$ cat src/rtl/jk_seq_pkg.sv
// Package shared by the JK bank sequencer and its testbench.
// Holds the command opcodes, the sequencer FSM state encoding and the
// per-bit decode from a (command, mask bit) pair to the bank's J/K pair.
package jk_seq_pkg;

  // Command opcodes as presented on req_op
  localparam logic [1:0] OP_HOLD = 2'b00;
  localparam logic [1:0] OP_CLR  = 2'b01;
  localparam logic [1:0] OP_SET  = 2'b10;
  localparam logic [1:0] OP_TGL  = 2'b11;

  // Sequencer FSM states
  typedef enum logic [1:0] {
    IDLE   = 2'b00,
    DRIVE  = 2'b01,
    SETTLE = 2'b10
  } seq_state_t;

  // Decode one bank bit: returns {j, k}. An unmasked bit is left alone
  // (j=k=0, which a JK flop treats as hold).
  function automatic logic [1:0] jk_decode(input logic [1:0] op, input logic mask_bit);
    logic [1:0] jk;
    jk = 2'b00;
    if (mask_bit) begin
      case (op)
        OP_HOLD: jk = 2'b00;
        OP_CLR:  jk = 2'b01;
        OP_SET:  jk = 2'b10;
        OP_TGL:  jk = 2'b11;
        default: jk = 2'b00;
      endcase
    end
    return jk;
  endfunction

endpackage

$ cat src/rtl/rr_arbiter.sv
// Purely combinational round-robin arbiter.
// Ports:
//   req   - request vector, one bit per requester
//   ptr   - index where the search starts (highest priority); wraps modulo N
//   grant - one-hot grant of the first requester found from ptr, or all zero
//   idx   - binary index of the granted requester (0 when nothing is granted)
// The pointer register itself lives in the instantiating sequencer.
module rr_arbiter #(
  parameter int N  = 4,
  parameter int IW = $clog2(N)
) (
  input  logic [N-1:0]  req,
  input  logic [IW-1:0] ptr,
  output logic [N-1:0]  grant,
  output logic [IW-1:0] idx
);

  // Walk the requesters starting at ptr and wrapping; the first asserted
  // request wins. cand carries one extra bit so ptr+k cannot overflow
  // before the modulo-N wrap is applied.
  always_comb begin
    logic [IW:0]   cand;
    logic [IW-1:0] cand_idx;
    logic          found;
    grant    = '0;
    idx      = '0;
    found    = 1'b0;
    cand     = '0;
    cand_idx = '0;
    for (int k = 0; k < N; k++) begin
      cand = {1'b0, ptr} + (IW+1)'(k);
      if (cand >= (IW+1)'(N)) begin
        cand = cand - (IW+1)'(N);
      end
      cand_idx = cand[IW-1:0];
      if (!found && req[cand_idx]) begin
        found           = 1'b1;
        grant[cand_idx] = 1'b1;
        idx             = cand_idx;
      end
    end
  end

endmodule

$ cat src/rtl/jk_bank_sequencer.sv
// Round-robin command sequencer in front of a shared bank of master-slave
// JK flip-flops. One requester is granted at a time; its hold/clear/set/
// toggle command is applied to the masked bits for exactly one capture
// edge, the slave stage is given a cycle to settle, and the resulting Q
// is handed back with the requester's index.
// Ports:
//   clk        - rising-edge clock for all state in this block
//   reset      - asynchronous active-high clear
//   req_valid  - per-requester command valid
//   req_op     - per-requester opcode, requester i at [2i+1:2i]
//   req_mask   - per-requester bit mask, requester i at [WIDTH*i +: WIDTH]
//   req_ready  - one-hot accept, only in IDLE
//   j_out      - J inputs of the bank (nonzero only in DRIVE)
//   k_out      - K inputs of the bank (nonzero only in DRIVE)
//   q_in       - slave Q outputs of the bank
//   done_valid - single-cycle completion pulse
//   done_id    - requester index of the completed command
//   done_q     - bank Q sampled at the end of SETTLE
//   busy       - high while in DRIVE or SETTLE
module jk_bank_sequencer
  import jk_seq_pkg::*;
#(
  parameter int NREQ  = 4,
  parameter int WIDTH = 8
) (
  input  logic                     clk,
  input  logic                     reset,
  input  logic [NREQ-1:0]          req_valid,
  input  logic [2*NREQ-1:0]        req_op,
  input  logic [WIDTH*NREQ-1:0]    req_mask,
  output logic [NREQ-1:0]          req_ready,
  output logic [WIDTH-1:0]         j_out,
  output logic [WIDTH-1:0]         k_out,
  input  logic [WIDTH-1:0]         q_in,
  output logic                     done_valid,
  output logic [$clog2(NREQ)-1:0]  done_id,
  output logic [WIDTH-1:0]         done_q,
  output logic                     busy
);

  localparam int IDX_W = $clog2(NREQ);

  seq_state_t       state;
  logic [IDX_W-1:0] ptr;
  logic [IDX_W-1:0] cmd_id;
  logic [IDX_W-1:0] win_idx;
  logic [NREQ-1:0]  win_grant;
  logic [1:0]       win_op;
  logic [WIDTH-1:0] win_mask;
  logic [WIDTH-1:0] drive_j;
  logic [WIDTH-1:0] drive_k;
  logic             handshake;
  logic [IDX_W-1:0] ptr_next;

  // Winner selection is combinational from req_valid and the pointer.
  rr_arbiter #(
    .N  (NREQ),
    .IW (IDX_W)
  ) u_arbiter (
    .req   (req_valid),
    .ptr   (ptr),
    .grant (win_grant),
    .idx   (win_idx)
  );

  // Grants are only offered while idle; reset is folded in so that ready
  // reads zero for the whole time reset is held, even with requests pending.
  assign req_ready = (state == IDLE && !reset) ? win_grant : '0;
  assign handshake = |(req_valid & req_ready);

  // Pointer moves one past the winner so the winner gets lowest priority
  // on the next round.
  assign ptr_next = (win_idx == IDX_W'(NREQ - 1)) ? '0 : win_idx + IDX_W'(1);

  // Pull the winner's command out of the packed request buses and decode
  // it into the J/K pattern that is registered on the handshake edge, so
  // the bank sees it throughout DRIVE.
  always_comb begin
    win_op   = req_op[2*int'(win_idx) +: 2];
    win_mask = req_mask[WIDTH*int'(win_idx) +: WIDTH];
    drive_j  = '0;
    drive_k  = '0;
    for (int b = 0; b < WIDTH; b++) begin
      {drive_j[b], drive_k[b]} = jk_decode(win_op, win_mask[b]);
    end
  end

  // Main sequencer FSM. IDLE accepts a command and registers its J/K
  // pattern; DRIVE holds that pattern for the bank's single capture edge;
  // SETTLE zeroes J/K and waits for the falling-edge slave update, then
  // samples q_in on the edge that returns to IDLE. done_valid defaults low
  // every cycle so it can only ever be a one-cycle pulse, and a reset
  // mid-command simply drops everything without reporting.
  always_ff @(posedge clk or posedge reset) begin
    if (reset) begin
      state      <= IDLE;
      ptr        <= '0;
      cmd_id     <= '0;
      j_out      <= '0;
      k_out      <= '0;
      done_valid <= 1'b0;
      done_id    <= '0;
      done_q     <= '0;
      busy       <= 1'b0;
    end else begin
      done_valid <= 1'b0;
      case (state)
        IDLE: begin
          if (handshake) begin
            cmd_id <= win_idx;
            ptr    <= ptr_next;
            j_out  <= drive_j;
            k_out  <= drive_k;
            busy   <= 1'b1;
            state  <= DRIVE;
          end
        end
        DRIVE: begin
          j_out <= '0;
          k_out <= '0;
          state <= SETTLE;
        end
        SETTLE: begin
          done_q     <= q_in;
          done_id    <= cmd_id;
          done_valid <= 1'b1;
          busy       <= 1'b0;
          state      <= IDLE;
        end
        default: begin
          j_out <= '0;
          k_out <= '0;
          busy  <= 1'b0;
          state <= IDLE;
        end
      endcase
    end
  end

endmodule

$ cat config.mk
export PLATFORM = ihp-sg13g2
export DESIGN_NAME = jk_bank_sequencer
export DESIGN_NICKNAME = d
export VERILOG_FILES = /design/src/rtl/jk_seq_pkg.sv /design/src/rtl/rr_arbiter.sv /design/src/rtl/jk_bank_sequencer.sv
export SDC_FILE = /design/constraint.sdc
export NUM_CORES = 1
export LEC_CHECK = 0
export CORE_MARGIN = 17
export CORE_UTILIZATION = 55
export CTS_CLUSTER_DIAMETER = 60
export CTS_CLUSTER_SIZE = 5
export DETAILED_ROUTE_END_ITERATION = 6
export DONT_BUFFER_PORTS = 1
export PLACE_DENSITY = 0.73
export SLEW_MARGIN = 20
export SYNTH_ARGS = -nofsm -noshare
export SYNTH_HDL_FRONTEND = slang
export SYNTH_SLANG_ARGS = --single-unit
$ cat constraint.sdc
create_clock -name clk -period 1.75 [get_ports clk]
set_clock_uncertainty 0.15 [all_clocks]
set_input_delay 0 -clock clk [delete_from_list [all_inputs] [get_ports clk]]
set_output_delay 0 -clock clk [all_outputs]
set_load 0.1 [all_outputs]
$ cat ihp-sg13g2_excerpts/config.mk
# Some lines of ihp-sg13g2/config.mk
# The design's config.mk overrides what is set with ?=.
export DONT_USE_CELLS += \
sg13g2_lgcp_1 \
sg13g2_sighold \
sg13g2_slgcp_1 \
sg13g2_dfrbp_2
export CORE_MARGIN ?= 17.5
export PLACE_DENSITY ?= 0.65
export MIN_ROUTING_LAYER    ?= Metal2
export MAX_ROUTING_LAYER    ?= Metal5
$ cat ihp-sg13g2_excerpts/tech.lef
# Some lines of ihp-sg13g2/lef/sg13g2_tech.lef
LAYER Metal2
  TYPE ROUTING ;
  DIRECTION VERTICAL ;
  PITCH 0.48 ;
  WIDTH 0.20 ;
END Metal2
LAYER Metal3
  TYPE ROUTING ;
  DIRECTION HORIZONTAL ;
  PITCH 0.42 ;
  WIDTH 0.20 ;
END Metal3
LAYER Metal4
  TYPE ROUTING ;
  DIRECTION VERTICAL ;
  PITCH 0.48 ;
  WIDTH 0.20 ;
END Metal4
LAYER Metal5
  TYPE ROUTING ;
  DIRECTION HORIZONTAL ;
  PITCH 0.42 ;
  WIDTH 0.20 ;
END Metal5
# Some lines of ihp-sg13g2/lef/sg13g2_stdcell.lef
SITE CoreSite
  CLASS CORE ;
  SIZE 0.48 BY 3.78 ;
END CoreSite
$ cat ihp-sg13g2_excerpts/setRC.tcl
# Some lines of ihp-sg13g2/setRC.tcl
# Resistance in kohm and capacitance in pF, per um of wire. Final timing uses extracted values instead.
set_layer_rc -layer Metal2 -resistance 2.53519E-03 -capacitance 1.69121E-04
set_layer_rc -layer Metal3 -resistance 1.54329E-03 -capacitance 1.82832E-04
set_layer_rc -layer Metal4 -resistance 6.31424E-04 -capacitance 1.66454E-04
set_layer_rc -layer Metal5 -resistance 6.84051E-04 -capacitance 8.57431E-05
set_wire_rc -signal -resistance 2.07259E-03 -capacitance 1.73072E-04
set_wire_rc -clock -resistance 2.48603E-03 -capacitance 1.44812E-04
$ cat ihp-sg13g2_excerpts/cells.lib
/* An excerpt, not the whole library; the values are those that the flow read. It holds, for a
   selection of cell families, the type with the most instances after synthesis of run 1. It also
   covers part of the worst setup path after layout of run 1. Delay tables are given for some arcs
   of that path, cut to the rows and columns near its slews and loads. Of an arc's conditions, only
   those that set its delay on the path are kept. Further tables are examples, with their first few
   index points only. Everything else is left out. */
/* ihp-sg13g2/lib/sg13g2_stdcell_typ_1p20V_25C.lib */
library (sg13g2_stdcell_typ_1p20V_25C) {
  delay_model : table_lookup;
  capacitive_load_unit (1,pf);
  leakage_power_unit : "1pW";
  time_unit : "1ns";
  voltage_unit : "1V";
  nom_temperature : 25;
  nom_voltage : 1.2;
  operating_conditions (sg13g2_stdcell_typ_1p20V_25C) {
    process : 1;
    temperature : 25;
    voltage : 1.2;
  }
  lu_table_template (TIMING_DELAY_7x7ds1) {
    variable_1 : input_net_transition;
    variable_2 : total_output_net_capacitance;
  }
  power_lut_template (passive_POWER_7x1ds1) {
    variable_1 : input_transition_time;
  }
  cell (sg13g2_a22oi_1) {
    area : 10.8486;
    pin (Y) {
      direction : "output";
      function : "!((A1*A2)+(B1*B2))";
      timing () {
        related_pin : "B1";
        timing_sense : negative_unate;
        timing_type : combinational;
        when : "(A1 * !A2)";
        cell_fall (TIMING_DELAY_7x7ds1) {
          index_1 ("0.0186, 0.0966");
          index_2 ("0.001, 0.0234");
          values ( \
            "0.0392895, 0.132523", \
            "0.0650739, 0.169775" \
          );
        }
      }
    }
    pin (A1) {
      direction : "input";
      capacitance : 0.00310361;
      rise_capacitance : 0.00308057;
      fall_capacitance : 0.00312665;
    }
    pin (A2) {
      direction : "input";
      capacitance : 0.00309569;
      rise_capacitance : 0.00314706;
      fall_capacitance : 0.00304433;
    }
    pin (B1) {
      direction : "input";
      capacitance : 0.00303787;
      rise_capacitance : 0.00317505;
      fall_capacitance : 0.0029007;
    }
    pin (B2) {
      direction : "input";
      capacitance : 0.00301539;
      rise_capacitance : 0.00307879;
      fall_capacitance : 0.002952;
    }
  }
  cell (sg13g2_dfrbpq_1) {
    area : 48.9888;
    cell_leakage_power : 510.516;
    pin (Q) {
      direction : "output";
      function : "IQ";
    }
    pin (CLK) {
      direction : "input";
      capacitance : 0.00276968;
      rise_capacitance : 0.00296935;
      fall_capacitance : 0.00253673;
      internal_power () {
        rise_power (passive_POWER_7x1ds1) {
          index_1 ("0.0186, 0.0966, 0.174");
          values ( \
            "0.0110468, 0.0106605, 0.0106869" \
          );
        }
      }
    }
    pin (D) {
      direction : "input";
      capacitance : 0.00141962;
      rise_capacitance : 0.00140953;
      fall_capacitance : 0.00142972;
    }
    pin (RESET_B) {
      direction : "input";
      capacitance : 0.00508666;
      rise_capacitance : 0.00509659;
      fall_capacitance : 0.00507838;
    }
    ff (IQ,IQN) {
      clear : "RESET_B'";
      clocked_on : "CLK";
      next_state : "D";
    }
  }
  cell (sg13g2_dlygate4sd3_1) {
    area : 16.3296;
    pin (X) {
      direction : "output";
      function : "A";
      timing () {
        related_pin : "A";
        timing_sense : positive_unate;
        timing_type : combinational;
        cell_fall (TIMING_DELAY_7x7ds1) {
          index_1 ("0.0186, 0.0966, 0.174");
          index_2 ("0.001, 0.0234, 0.039");
          values ( \
            "0.35893, 0.437052, 0.476526", \
            "0.402075, 0.480173, 0.51913", \
            "0.438218, 0.516379, 0.555918" \
          );
        }
      }
    }
    pin (A) {
      direction : "input";
      capacitance : 0.00150175;
      rise_capacitance : 0.00148316;
      fall_capacitance : 0.00152035;
    }
  }
  cell (sg13g2_inv_1) {
    area : 5.4432;
    cell_leakage_power : 63.0032;
    pin (Y) {
      direction : "output";
      function : "!(A)";
      timing () {
        related_pin : "A";
        timing_sense : negative_unate;
        timing_type : combinational;
        cell_rise (TIMING_DELAY_7x7ds1) {
          index_1 ("0.0186, 0.0966, 0.174");
          index_2 ("0.001, 0.0234, 0.039");
          values ( \
            "0.0205647, 0.0848969, 0.128137", \
            "0.0398334, 0.127379, 0.172342", \
            "0.0494593, 0.16103, 0.211237" \
          );
        }
      }
    }
    pin (A) {
      direction : "input";
      capacitance : 0.00286745;
      rise_capacitance : 0.0029192;
      fall_capacitance : 0.00281571;
    }
  }
  cell (sg13g2_mux2_1) {
    area : 18.144;
    cell_leakage_power : 246.339;
    pin (X) {
      direction : "output";
      function : "(!S*A0)+(S*A1)";
    }
    pin (A0) {
      direction : "input";
      capacitance : 0.00278055;
      rise_capacitance : 0.00282301;
      fall_capacitance : 0.00273808;
    }
    pin (A1) {
      direction : "input";
      capacitance : 0.00288461;
      rise_capacitance : 0.0029269;
      fall_capacitance : 0.00284232;
    }
    pin (S) {
      direction : "input";
      capacitance : 0.00505031;
      rise_capacitance : 0.00509659;
      fall_capacitance : 0.00500403;
    }
  }
  cell (sg13g2_nand2_1) {
    area : 7.2576;
    cell_leakage_power : 81.2456;
    pin (Y) {
      direction : "output";
      function : "!(A*B)";
    }
    pin (A) {
      direction : "input";
      capacitance : 0.00288593;
      rise_capacitance : 0.00292764;
      fall_capacitance : 0.00284422;
    }
    pin (B) {
      direction : "input";
      capacitance : 0.00297812;
      rise_capacitance : 0.00309603;
      fall_capacitance : 0.0028602;
    }
  }
  cell (sg13g2_nand2b_1) {
    area : 9.072;
    pin (Y) {
      direction : "output";
      function : "!(!A_N*B)";
      timing () {
        related_pin : "A_N";
        timing_sense : positive_unate;
        timing_type : combinational;
        cell_rise (TIMING_DELAY_7x7ds1) {
          index_1 ("0.0186, 0.0966, 0.174");
          index_2 ("0.001, 0.0234");
          values ( \
            "0.0520899, 0.117563", \
            "0.0854411, 0.151485", \
            "0.106475, 0.173123" \
          );
        }
      }
    }
    pin (A_N) {
      direction : "input";
      capacitance : 0.00224218;
      rise_capacitance : 0.0022721;
      fall_capacitance : 0.00221226;
    }
    pin (B) {
      direction : "input";
      capacitance : 0.00302537;
      rise_capacitance : 0.00314371;
      fall_capacitance : 0.00290704;
    }
  }
  cell (sg13g2_nor4_2) {
    area : 21.7728;
    pin (Y) {
      direction : "output";
      function : "!(A+B+C+D)";
      timing () {
        related_pin : "A";
        timing_sense : negative_unate;
        timing_type : combinational;
        cell_rise (TIMING_DELAY_7x7ds1) {
          index_1 ("0.0966, 0.174, 0.3294");
          index_2 ("0.001, 0.0468");
          values ( \
            "0.13666, 0.41212", \
            "0.153314, 0.431654", \
            "0.175937, 0.465974" \
          );
        }
      }
    }
    pin (A) {
      direction : "input";
      capacitance : 0.00575888;
      rise_capacitance : 0.00569235;
      fall_capacitance : 0.0058254;
    }
    pin (B) {
      direction : "input";
      capacitance : 0.00571716;
      rise_capacitance : 0.00569981;
      fall_capacitance : 0.0057345;
    }
    pin (C) {
      direction : "input";
      capacitance : 0.00567206;
      rise_capacitance : 0.00570015;
      fall_capacitance : 0.00564397;
    }
    pin (D) {
      direction : "input";
      capacitance : 0.00553397;
      rise_capacitance : 0.00571868;
      fall_capacitance : 0.00534926;
    }
  }
  cell (sg13g2_o21ai_1) {
    area : 9.072;
    cell_leakage_power : 126.64;
    pin (Y) {
      direction : "output";
      function : "!((A1+A2)*B1)";
    }
    pin (A1) {
      direction : "input";
      capacitance : 0.00337155;
      rise_capacitance : 0.00346418;
      fall_capacitance : 0.00327892;
    }
    pin (A2) {
      direction : "input";
      capacitance : 0.0033406;
      rise_capacitance : 0.00352754;
      fall_capacitance : 0.00315366;
    }
    pin (B1) {
      direction : "input";
      capacitance : 0.00320963;
      rise_capacitance : 0.00329962;
      fall_capacitance : 0.00311964;
    }
  }
}
* Use of the excerpt's cells after synthesis of run 1
** Cells by type
- dfrbpq_1 :: number 34, area 1665.6 um^2
- nand2_1 :: number 30, area 217.7 um^2
- o21ai_1 :: number 24, area 217.7 um^2
- mux2_1 :: number 11, area 199.6 um^2
- inv_1 :: number 9, area 49.0 um^2
- a22oi_1 :: number 4, area 43.4 um^2
- nand2b_1 :: number 4, area 36.3 um^2
- types not in the excerpt (20) :: number 54, area 870.9 um^2
- all cells :: number 170, area 3300.2 um^2

* Slew, load and delay along the final worst setup path of run 1
Loads are pin plus wire capacitance. Wire resistance can move a delay away from a plain table lookup.
** Start of the path
- Path type :: input port to flip-flop
- Arrival at the input port :: 0.0000 ns
** Arc by arc
- dlygate4sd3_1 :: timing arc A->X, edge in and out fall->fall, wire delay to the input 0.0004 ns, slew at the input 0.0007 ns, fanout 5, load 0.0264 pF, arc delay 0.4344 ns
- nor4_2 :: timing arc A->Y, edge in and out fall->rise, wire delay to the input 0.0006 ns, slew at the input 0.1059 ns, fanout 2, load 0.0094 pF, arc delay 0.1893 ns
- dlygate4sd3_1 :: timing arc A->X, edge in and out rise->rise, wire delay to the input 0.0001 ns, slew at the input 0.1415 ns, fanout 1, load 0.0032 pF, arc delay 0.4108 ns
- nand2b_1 :: timing arc A_N->Y, edge in and out rise->rise, wire delay to the input 0.0000 ns, slew at the input 0.0354 ns, fanout 3, load 0.0112 pF, arc delay 0.0893 ns
- a22oi_1 :: timing arc B1->Y, edge in and out rise->fall, wire delay to the input 0.0000 ns, slew at the input 0.0723 ns, fanout 1, load 0.0040 pF, arc delay 0.0705 ns
- dlygate4sd3_1 :: timing arc A->X, edge in and out fall->fall, wire delay to the input 0.0000 ns, slew at the input 0.0926 ns, fanout 1, load 0.0051 pF, arc delay 0.4141 ns
- inv_1 :: timing arc A->Y, edge in and out fall->rise, wire delay to the input 0.0000 ns, slew at the input 0.0426 ns, fanout 1, load 0.0019 pF, arc delay 0.0292 ns
** At the end point
- Arrival time :: 1.6388 ns
- Required time :: 1.7096 ns
- Setup slack :: 0.0709 ns

==> summary.md, run 1 <==
| Metric | Value |
|---|---|
| Final Max Tran Viols | 0 |
| Dominant cell type by area after synthesis | dfrbpq_1 |
| List of most frequent post-synthesis cells | dfrbpq_1, nand2_1, o21ai_1, mux2_1, inv_1 |
| Detailed Route WL | 8.00 mm |
| Port buffer count | 0 |
| Setup_tns | 0 ps |
| Antenna-violating nets left | 0 |
| Post-route cell area | 0.00439 sq mm |
| Top-count cell post-synth | dfrbpq_1 |
| Crit path DAT | 1640 ps |
| Synth area leaders | dfrbpq_1, mux4_1, nand2_1 |
| Maximum clock path buffer count | 2 |
| Final Critical Period | 1680 ps |
| Post-DP HPWL | 5.77 mm |
| TritonCTS Buffers | 9 |
| Share of layout cells above drive strength 1 | 7.52% |
| Crit path top cell by count | dlygate4sd3_1 |
| Initial antenna violation count | 0 |
| TritonRoute pass-1 iters | 4 |
| Crit path buffers/inverters | 4 |
| Largest net degree at the start of global routing | 9 |
| # diodes | 0 |
| Nets | 316 |
| Detailed Route Iter0 Violations | 96 |
| Post-synthesis sequential area ratio | 50.5% |
| First-pass GRT wire length | 12.2 mm |
| CP cell instances | dlygate4sd3_1, nor4_2, dlygate4sd3_1, nand2b_1, a22oi_1, dlygate4sd3_1, inv_1 |
| CTS tree | done |
| Outcome | finished clean |
| YS warnings | 1 |
| Top cell type's share of synthesized area | 50.5% |
| Worst-margin pin slew | 437 ps |
| Synthesis-to-finish area growth | 33.2% |
| Area of the die | 0.0124 sq mm |
| RSZ-0062 raised after global routing | false |
| # Taps | 0 |
| Worst Path Max Fanout | 7 |
| Wirelength per Cell | 30.1 microns |
| Crit-path slowest cell | dlygate4sd3_1 |
| Relative max-transition margin | 82.6% |
| Top Family by Delay on Critical Path | buffers and inverters |
| Vias | 1622 |
| Syn nets | 224 |
| Total I/O pin count | 86 |
| Setup Fix Bufs, Post-CTS | 0 |
| Ys flop type | dfrbpq_1 |
| Fmax | 596 MHz |
| VDD IR max | 5.32 mV |
| Initial Util | 59.8% |
| Final period util | 96.0% |
| Final hold slack | 16.3 ps |
| Final Hold Violating Endpoints | 0 |
| CP endpoint kind | flop |
| Dpl cell area | 0.00343 sq mm |
| # DRC | 0 |
| Mapped Cells | 170 |
| Pwr dens | 826 mW/mm^2 |
| Clock Tree Root | buf_4 |
| Placer Congestion | 0.581 |
| Max-fanout violation count | 0 |
| WS Path Type | primary input to flop |
| Die height | 111 microns |
| Clock Latency Late Sink | 220 ps |
| Grt ovf | 0 |
| Post-synthesis instance area | 0.00330 sq mm |
| Die X | 111 microns |
| Core Rows | 19 |
| Core area | 0.00552 sq mm |
| Leak Pwr | 107 nW |
| Max Cap Viol | 0 |
| Hold crit path type | primary input to flop |
| Final Setup Violations | 0 |
| Vias in the first global route | 1727 |
| CTS sink cnt | 34 |
| Syn_area_per_cell | 19.4 sq um |
| CTS HTree Levels | 3 |
| Synth Register Bits | 34 |
| Via/cell ratio | 6.10 |
| CP max stage delay | 430 ps |
| Crit start category | primary input |
| Req. time, crit path | 1710 ps |
| GRT Total Usage | 9.09% |
| Library cells used by synthesis | 27 |
| Clock-pin transition on the worst setup and hold timing paths | 40 ps |
## cell families after synthesis
family                 after synthesis  share of synthesized area, %
DFF                                 34                          50.5
and+or+nand+nor                     56                          13.6
buffers and inverters               20                          7.70
AOI/OAI and AO/OA                   38                          11.1
muxes                               22                          17.1
## layout make-up
| class | count | area [sq um] |
|---|---|---|
| Clock buffer | 9 | 131 |
| Sequential cell | 34 | 1670 |
| Multi-Input combinational cell | 116 | 1400 |
| Fill cell | 221 | 1120 |
| Timing Repair Buffer | 92 | 1120 |
| Inverter | 9 | 49.0 |
| Clock inverter | 6 | 32.7 |
## stage by stage
step,util [%],power [W],setup WS [ps],cells
final,79.7,0.00363,70.9,266
after global routing,79.7,0.00378,10.3,266
after CTS,79.4,0.00362,17.6,266
after detailed placement,62.2,0.00315,184,203
after global placement,62.2,0.00311,250,203
after floorplan,-,0.00298,32.2,170
## power breakdown
part	switching, W	internal, W	total [W]
sequential	0.000182	0.00144	0.00162
combinational	0.00115	0.000478	0.00163
clock	0.000188	0.000199	0.000386
total	0.00152	0.00211	0.00363
## what timing repair did
item | 4_1_cts | 5_1_grt
resized for setup | 0 | 2
endpoints found under the hold margin | 33 | 0
endpoints found under the setup margin | 0 | 2
hold buffers | 48 | 0
## routing by layer
| metal | track usage [%] | share of wire, % | up-vias | wire length, microns |
|---|---|---|---|---|
| Metal3 | 12.0 | 38 | 70 | 3050 |
| Metal4 | 0.771 | 5.4 | 0 | 434 |
| Metal2 | 25.5 | 56 | 737 | 4520 |
| Metal1 | - | - | 815 | - |
| Metal5 | 0 | 0 | - | 0 |
## placed cells by master (no fill, tap or decap), drive strengths merged
| cell | Yosys | final |
|---|---|---|
| a221oi | 2 | 2 |
| a21oi | 7 | 7 |
| dfrbpq | 34 | 34 |
| dlygate4sd3 | 0 | 48 |
| or2 | 1 | 1 |
| inv | 9 | 15 |
| mux2 | 14 | 14 |
| nor3 | 4 | 4 |
| a22oi | 4 | 4 |
| buf | 10 | 53 |
| nor2b | 5 | 5 |
| nand2b | 4 | 4 |
| and3 | 1 | 1 |
| mux4 | 8 | 8 |
| nor4 | 1 | 1 |
| nand3 | 1 | 1 |
| and2 | 2 | 2 |
| nor2 | 7 | 7 |
| o21ai | 24 | 24 |
| a21o | 1 | 1 |
| nand2 | 30 | 30 |
## state kept, by name (all words and copies together), names as in the netlist
register and flops:
done_q 8, j_out 8, k_out 8, cmd_id 2, done_id 2, ptr 2
state 2, busy 1, done_valid 1
## worst paths after layout
| check | start | endpoint | slack (ps) | depth (start not counted) |
|---|---|---|---|---|
| setup / recovery | req_valid[0] | cmd_id[1]$_DFFE_PP0P_ | 70 | 7 |
| hold / removal | req_valid[1] | j_out[1]$_DFFE_PP0P_ | 20 | 5 |
| setup reg to reg | ptr[1]$_DFFE_PP0P_ | j_out[1]$_DFFE_PP0P_ | 140 | 7 |
| hold reg to reg | k_out[5]$_DFFE_PP0P_ | k_out[5]$_DFFE_PP0P_ | 140 | 2 |
| max in group asynchronous | reset | done_id[0]$_DFFE_PP0P_ | 640 | 4 |
| min in group asynchronous | reset | state[0]$_DFFE_PP0P_ | 330 | 2 |
## tightest hold or removal path, cell delays in order
cell     delay [ps]
nor4_2           30
nor3_1          130
nor2_2           80
nand2_1          50
o21ai_1          50
No activity file was read; power rests on OpenSTA's default activity.
==> run 2: changes to the inputs <==
Settings changed: CELL_PAD_IN_SITES_DETAIL_PLACEMENT set to 0, CELL_PAD_IN_SITES_GLOBAL_PLACEMENT set to 2, CORE_UTILIZATION 55 to 39, PLACE_DENSITY 0.73 to unset, PLACE_DENSITY_LB_ADDON set to 0.1, SETUP_SLACK_MARGIN set to 0.02.
==> summary.md, run 2 (synthesis gave the netlist of run 1 again) <==
| Metric | Value |
|---|---|
| TritonCTS Buffers | 9 |
| Register-to-register setup slack | 190 ps |
| Final Critical Period | 1570 ps |
| Initial Util | 41.4% |
| Via/cell ratio | 5.89 |
| Max Used Layer | Metal4 |
| CP cell instances | buf_2, o21ai_1, a221oi_1, buf_4, buf_4, nand2_2, nor3_2, buf_8 |
| Max Cap Viol | 0 |
| CTS tree | done |
| Die height | 126 microns |
| Clock Latency Late Sink | 220 ps |
| Final Hold Violating Endpoints | 0 |
| Crit path top cell by count | buf_4 |
| CTS sink cnt | 34 |
| Worst reg2reg endpoint | k_out[6]$_DFFE_PP0P_ |
| Worst-margin pin slew | 442 ps |
| Detailed Route Iter0 Violations | 114 |
| Most common cell after layout, fill and taps aside | dlygate4sd3_1 |
| WS Path Type | flop to output port |
| Grt ovf | 0 |
| Placer Congestion | 0.578 |
| Final worst setup slack | 182 ps |
| Final Max Tran Viols | 0 |
| Port buffer count | 0 |
| Largest net degree at the start of global routing | 9 |
| # DRC | 0 |
| Detailed Route WL | 7.99 mm |
| Outcome | finished clean |
| Routed length on Metal4 | 132 microns |
| Final hold slack | 22.4 ps |
| Setup WS pre-CTS | 108 ps |
| Cell depth of the worst flop-to-flop path | 8 |
| Critical Path End | req_ready[3] |
| Crit path DAT | 1420 ps |
| CTS HTree Levels | 3 |
| Relative max-transition margin | 82.4% |
| VDD IR max | 4.91 mV |
| Setup_tns | 0 ps |
| Final Setup Violations | 0 |
| Max-fanout violation count | 0 |
| Regs by FF count | done_q: 8 flops, j_out: 8 flops, k_out: 8 flops |
| CP endpoint kind | output port |
| Core Rows | 23 |
| Fmax | 638 MHz |
| Final period util | 89.6% |
| Antenna-violating nets left | 0 |
| Die X | 126 microns |
| Metal2 WL | 4.40 mm |
| Worst Path Max Fanout | 7 |
| Wirelength per Cell | 29.9 microns |
| Critical path launch point | ptr[1]$_DFFE_PP0P_ |
| Hold crit path type | primary input to flop |
| Post-DP HPWL | 5.60 mm |
| Metal3 WL | 3.45 mm |
| # Taps | 0 |
| Vias | 1572 |
| Maximum clock path buffer count | 2 |
| RSZ-0062 raised after global routing | false |
| GRT Total Usage | 7.05% |
| Crit-path slowest cell | dfrbpq_2 |
| Clock Tree Root | buf_4 |
| R2r startpoint | ptr[1]$_DFFE_PP0P_ |
| TritonRoute pass-1 iters | 4 |
| Nets | 317 |
| Crit start category | flop |
| Leak Pwr | 255 nW |
| Core area | 0.00797 sq mm |
| Req. time, crit path | 1600 ps |
| Synthesis-to-finish area growth | 34.2% |
| Most frequent cells in the layout | dlygate4sd3_1, buf_1, dfrbpq_1, nand2_1, o21ai_1 |
| Initial antenna violation count | 0 |
| # diodes | 0 |
| Vias in the first global route | 1745 |
| First-pass GRT wire length | 12.2 mm |
| Clock-pin transition on the worst setup and hold timing paths | 40 ps |
| Share of layout cells above drive strength 1 | 10.1% |
| Total I/O pin count | 86 |
| Pwr dens | 816 mW/mm^2 |
| CP max stage delay | 220 ps |
| Area of the die | 0.0159 sq mm |
run 2: final cells by class:
type                       instances  area (sq um)
clock inverter                     6          32.7
inverter                           9          49.0
sequential                        34          1670
fill                             432          3540
timing repair buffer              93          1150
multi-input combinational        116          1400
clock buffer                       9           131
run 2: power by group:
group	internal [W]	switching (W)	total [W]
clock	0.000198	0.000186	0.000384
combinational	0.000478	0.00100	0.00148
sequential	0.00144	0.000313	0.00175
run 2: worst min-delay path by stage:
stage                                  endpoint  cells past startpoint          from  slack (ps)
after floorplan           done_q[7]$_DFFE_PP0P_                      1       q_in[7]         -20
after detailed placement  done_q[6]$_DFFE_PP0P_                      1       q_in[6]         -20
after global placement    done_q[2]$_DFFE_PP0P_                      1       q_in[2]         -20
after global routing      cmd_id[0]$_DFFE_PP0P_                      5  req_valid[2]          40
final                     cmd_id[0]$_DFFE_PP0P_                      5  req_valid[2]          20
after CTS                 cmd_id[0]$_DFFE_PP0P_                      5  req_valid[2]          20
run 2: critical path, delay by kind of cell (launching register included):
kind	cells	cell delay, ps
compound gates	2	210
flops	1	220
simple gates	2	220
buf+inv	4	540
run 2: per-stage QoR:
| stage | cells | util [%] | total power (W) | instance area, sq um |
|---|---|---|---|---|
| floorplan | 170 | - | 0.00298 | 3310 |
| global placement | 200 | 42.8 | 0.00312 | 3410 |
| detailed placement | 200 | 42.8 | 0.00314 | 3410 |
| CTS | 263 | 55.0 | 0.00361 | 4390 |
| global route | 267 | 55.6 | 0.00378 | 4430 |
| finish | 267 | 55.6 | 0.00362 | 4430 |
run 2: what timing repair did:
item                                    4_1_cts  5_1_grt
gates resized for setup                       4        6
setup buffers                                 0        4
pin swaps                                     0        1
endpoints found under the hold margin        33        0
endpoints found under the setup margin        1       17
hold buffers                                 48        0
run 2: routing by layer:
metal   vias up  global-route usage [%]
Metal4        0                   0.209
Metal5        -                       0
Metal2      739                    18.2
Metal3       16                    10.7
Metal1      817                       -
==> run 3: changes to the inputs <==
Settings changed: PLACE_DENSITY set to 0.79, PLACE_DENSITY_LB_ADDON 0.1 to unset.
Clock period 1.75 ns to 1.6 ns, I/O delays scaled along.
==> summary.md, run 3 (synthesis gave the netlist of run 1 again) <==
| Metric | Value |
|---|---|
| Outcome | finished clean |
| Wirelength per Cell | 29.8 microns |
| Vias | 1614 |
| Switching Fraction | 41.5% |
| CTS HTree Levels | 3 |
| Initial antenna violation count | 0 |
| TritonCTS Buffers | 9 |
| Antenna-violating nets left | 0 |
| Vias in the first global route | 1755 |
| Most frequent cells in the layout | dlygate4sd3_1, buf_1, dfrbpq_1, nand2_1, o21ai_1 |
| Fillers | 439 |
| VDD IR max | 5.63 mV |
| Crit path DAT | 1410 ps |
| Via/cell ratio | 5.96 |
| Post-route insts no fill | 271 |
| Setup_tns | 0 ps |
| WS Path Type | flop to flop |
| Placer Congestion | 0.538 |
| Routed length on Metal4 | 141 microns |
| Net Sw Power | 0.00166 W |
| Core Rows | 23 |
| Nets | 321 |
| Final worst setup slack | 127 ps |
| Final core utilization | 56.2% |
| Post-DP HPWL | 5.79 mm |
| Largest net degree at the start of global routing | 9 |
| Most common cell after layout, fill and taps aside | dlygate4sd3_1 |
| Clock-pin transition on the worst setup and hold timing paths | 40 ps |
| Final Hold Violating Endpoints | 0 |
| Clock power share | 10.4% |
| Crit start category | flop |
| CP max stage delay | 220 ps |
| Final period util | 92.1% |
| Seq pwr share | 42.3% |
| Leak Pwr | 250 nW |
| Fmax | 679 MHz |
| Max-fanout violation count | 0 |
| Die height | 126 microns |
| GRT Total Usage | 7.22% |
| Detailed Route WL | 8.08 mm |
| Setup WS pre-CTS | 79.5 ps |
| Final hold slack | 39.3 ps |
| Clock Tree Root | buf_4 |
| Worst Path Max Fanout | 8 |
| # Taps | 0 |
| Die X | 126 microns |
| Worst-margin pin slew | 437 ps |
| Synthesis-to-finish area growth | 35.6% |
| Combinational share of power | 47.3% |
| CTS tree | done |
| Hold crit path type | primary input to flop |
| Regs by FF count | done_q: 8 flops, j_out: 8 flops, k_out: 8 flops |
| CTS sink cnt | 34 |
| Pwr dens | 894 mW/mm^2 |
| First-pass GRT wire length | 12.3 mm |
| Final Max Tran Viols | 0 |
| Metal2 WL | 4.57 mm |
| Internal | 0.00234 W |
| Clock Latency Late Sink | 220 ps |
| RSZ-0062 raised after global routing | false |
| CP cell instances | buf_2, nand2_1, a221oi_1, nor2_2, buf_2, mux4_1, nand2_1, o21ai_1 |
| Total I/O pin count | 86 |
| Max Cap Viol | 0 |
| Grt ovf | 0 |
| # DRC | 0 |
| Core area | 0.00797 sq mm |
| Port buffer count | 0 |
| Area of the die | 0.0159 sq mm |
| Dpl cells | 205 |
| Final Critical Period | 1470 ps |
| Share of layout cells above drive strength 1 | 11.8% |
| # diodes | 0 |
| TritonRoute pass-1 iters | 4 |
| Maximum clock path buffer count | 2 |
| Detailed Route Iter0 Violations | 63 |
| CP endpoint kind | flop |
| Relative max-transition margin | 82.6% |
| Initial Util | 41.4% |
| Req. time, crit path | 1540 ps |
| Metal3 WL | 3.36 mm |
| Final Setup Violations | 0 |
| Crit-path slowest cell | dfrbpq_2 |
run 3: changes by cell type in the layout (fill, tap and decap cells not counted):
cell | previous run | this run
buf_2 | 7 | 10
buf_8 | 1 | 0
nor3_1 | 3 | 2
buf_4 | 11 | 12
a21oi_1 | 7 | 6
dlygate4sd3_1 | 48 | 49
a21oi_2 | 0 | 1
nor3_2 | 1 | 2
run 3: layout make-up:
cell class | count | area (sq um) | area share (%)
Sequential cell | 34 | 1670 | 37.3
Timing Repair Buffer | 97 | 1190 | 26.6
Clock inverter | 6 | 32.7 | 0.730
Clock buffer | 9 | 131 | 2.92
Inverter | 9 | 49.0 | 1.09
Multi-Input combinational cell | 116 | 1410 | 31.5
run 3: critical path, delay by kind of cell, from the launching register on:
kind / cells / cell delay [ps]
AO/OA/AOI/OAI: 2 / 310
buffers and inverters: 2 / 280
flip-flops: 1 / 220
multiplexers: 1 / 140
AND/OR/NAND/NOR: 3 / 250
run 3: path summary, 6_finish.rpt:
| check | endpoint | slack (ps) | cells after the start | from |
|---|---|---|---|---|
| worst max-delay path | k_out[2]$_DFFE_PP0P_ | 130 | 8 | ptr[1]$_DFFE_PP0P_ |
| worst min-delay path | ptr[0]$_DFFE_PP0P_ | 40 | 5 | req_valid[3] |
| worst max register to register | k_out[2]$_DFFE_PP0P_ | 130 | 8 | ptr[1]$_DFFE_PP0P_ |
| worst min register to register | k_out[7]$_DFFE_PP0P_ | 140 | 2 | k_out[7]$_DFFE_PP0P_ |
| max in group asynchronous | k_out[5]$_DFFE_PP0P_ | 480 | 4 | reset |
| min in group asynchronous | done_q[2]$_DFFE_PP0P_ | 360 | 2 | reset |
run 3: stage by stage:
stage | total power, W | area [sq um]
3_3_place_gp | 0.00346 | 3470
3_5_place_dp | 0.00349 | 3470
2_1_floorplan | 0.00327 | 3320
6_report | 0.00400 | 4480
4_1_cts | 0.00400 | 4450
5_1_grt | 0.00417 | 4480
run 3: per-layer routing:
metal | track usage (%) | part of all wire (%) | up-vias
Metal5 | 0 | 0 | -
Metal4 | 0.328 | 1.7 | 0
Metal3 | 10.4 | 42 | 24
Metal2 | 19.3 | 57 | 759
Metal1 | - | - | 831
run 3: what timing repair did:
item / 4_1_cts / 5_1_grt
resized for setup: 1 / 6
setup endpoints to repair: 1 / 18
cloned: 0 / 0
hold buffers: 49 / 0
endpoints found under the hold margin: 35 / 0
setup buffers: 0 / 2
pin swaps: 0 / 1
run 3: power groups by stage:
stage	Clock [W]	Combinational (W)	Sequential [W]
6_report	0.000414	0.00189	0.00170
5_1_grt	0.000460	0.00199	0.00173
4_1_cts	0.000423	0.00188	0.00170
3_5_place_dp	0	0.00178	0.00171
3_3_place_gp	0	0.00176	0.00170
2_1_floorplan	0	0.000707	0.00256
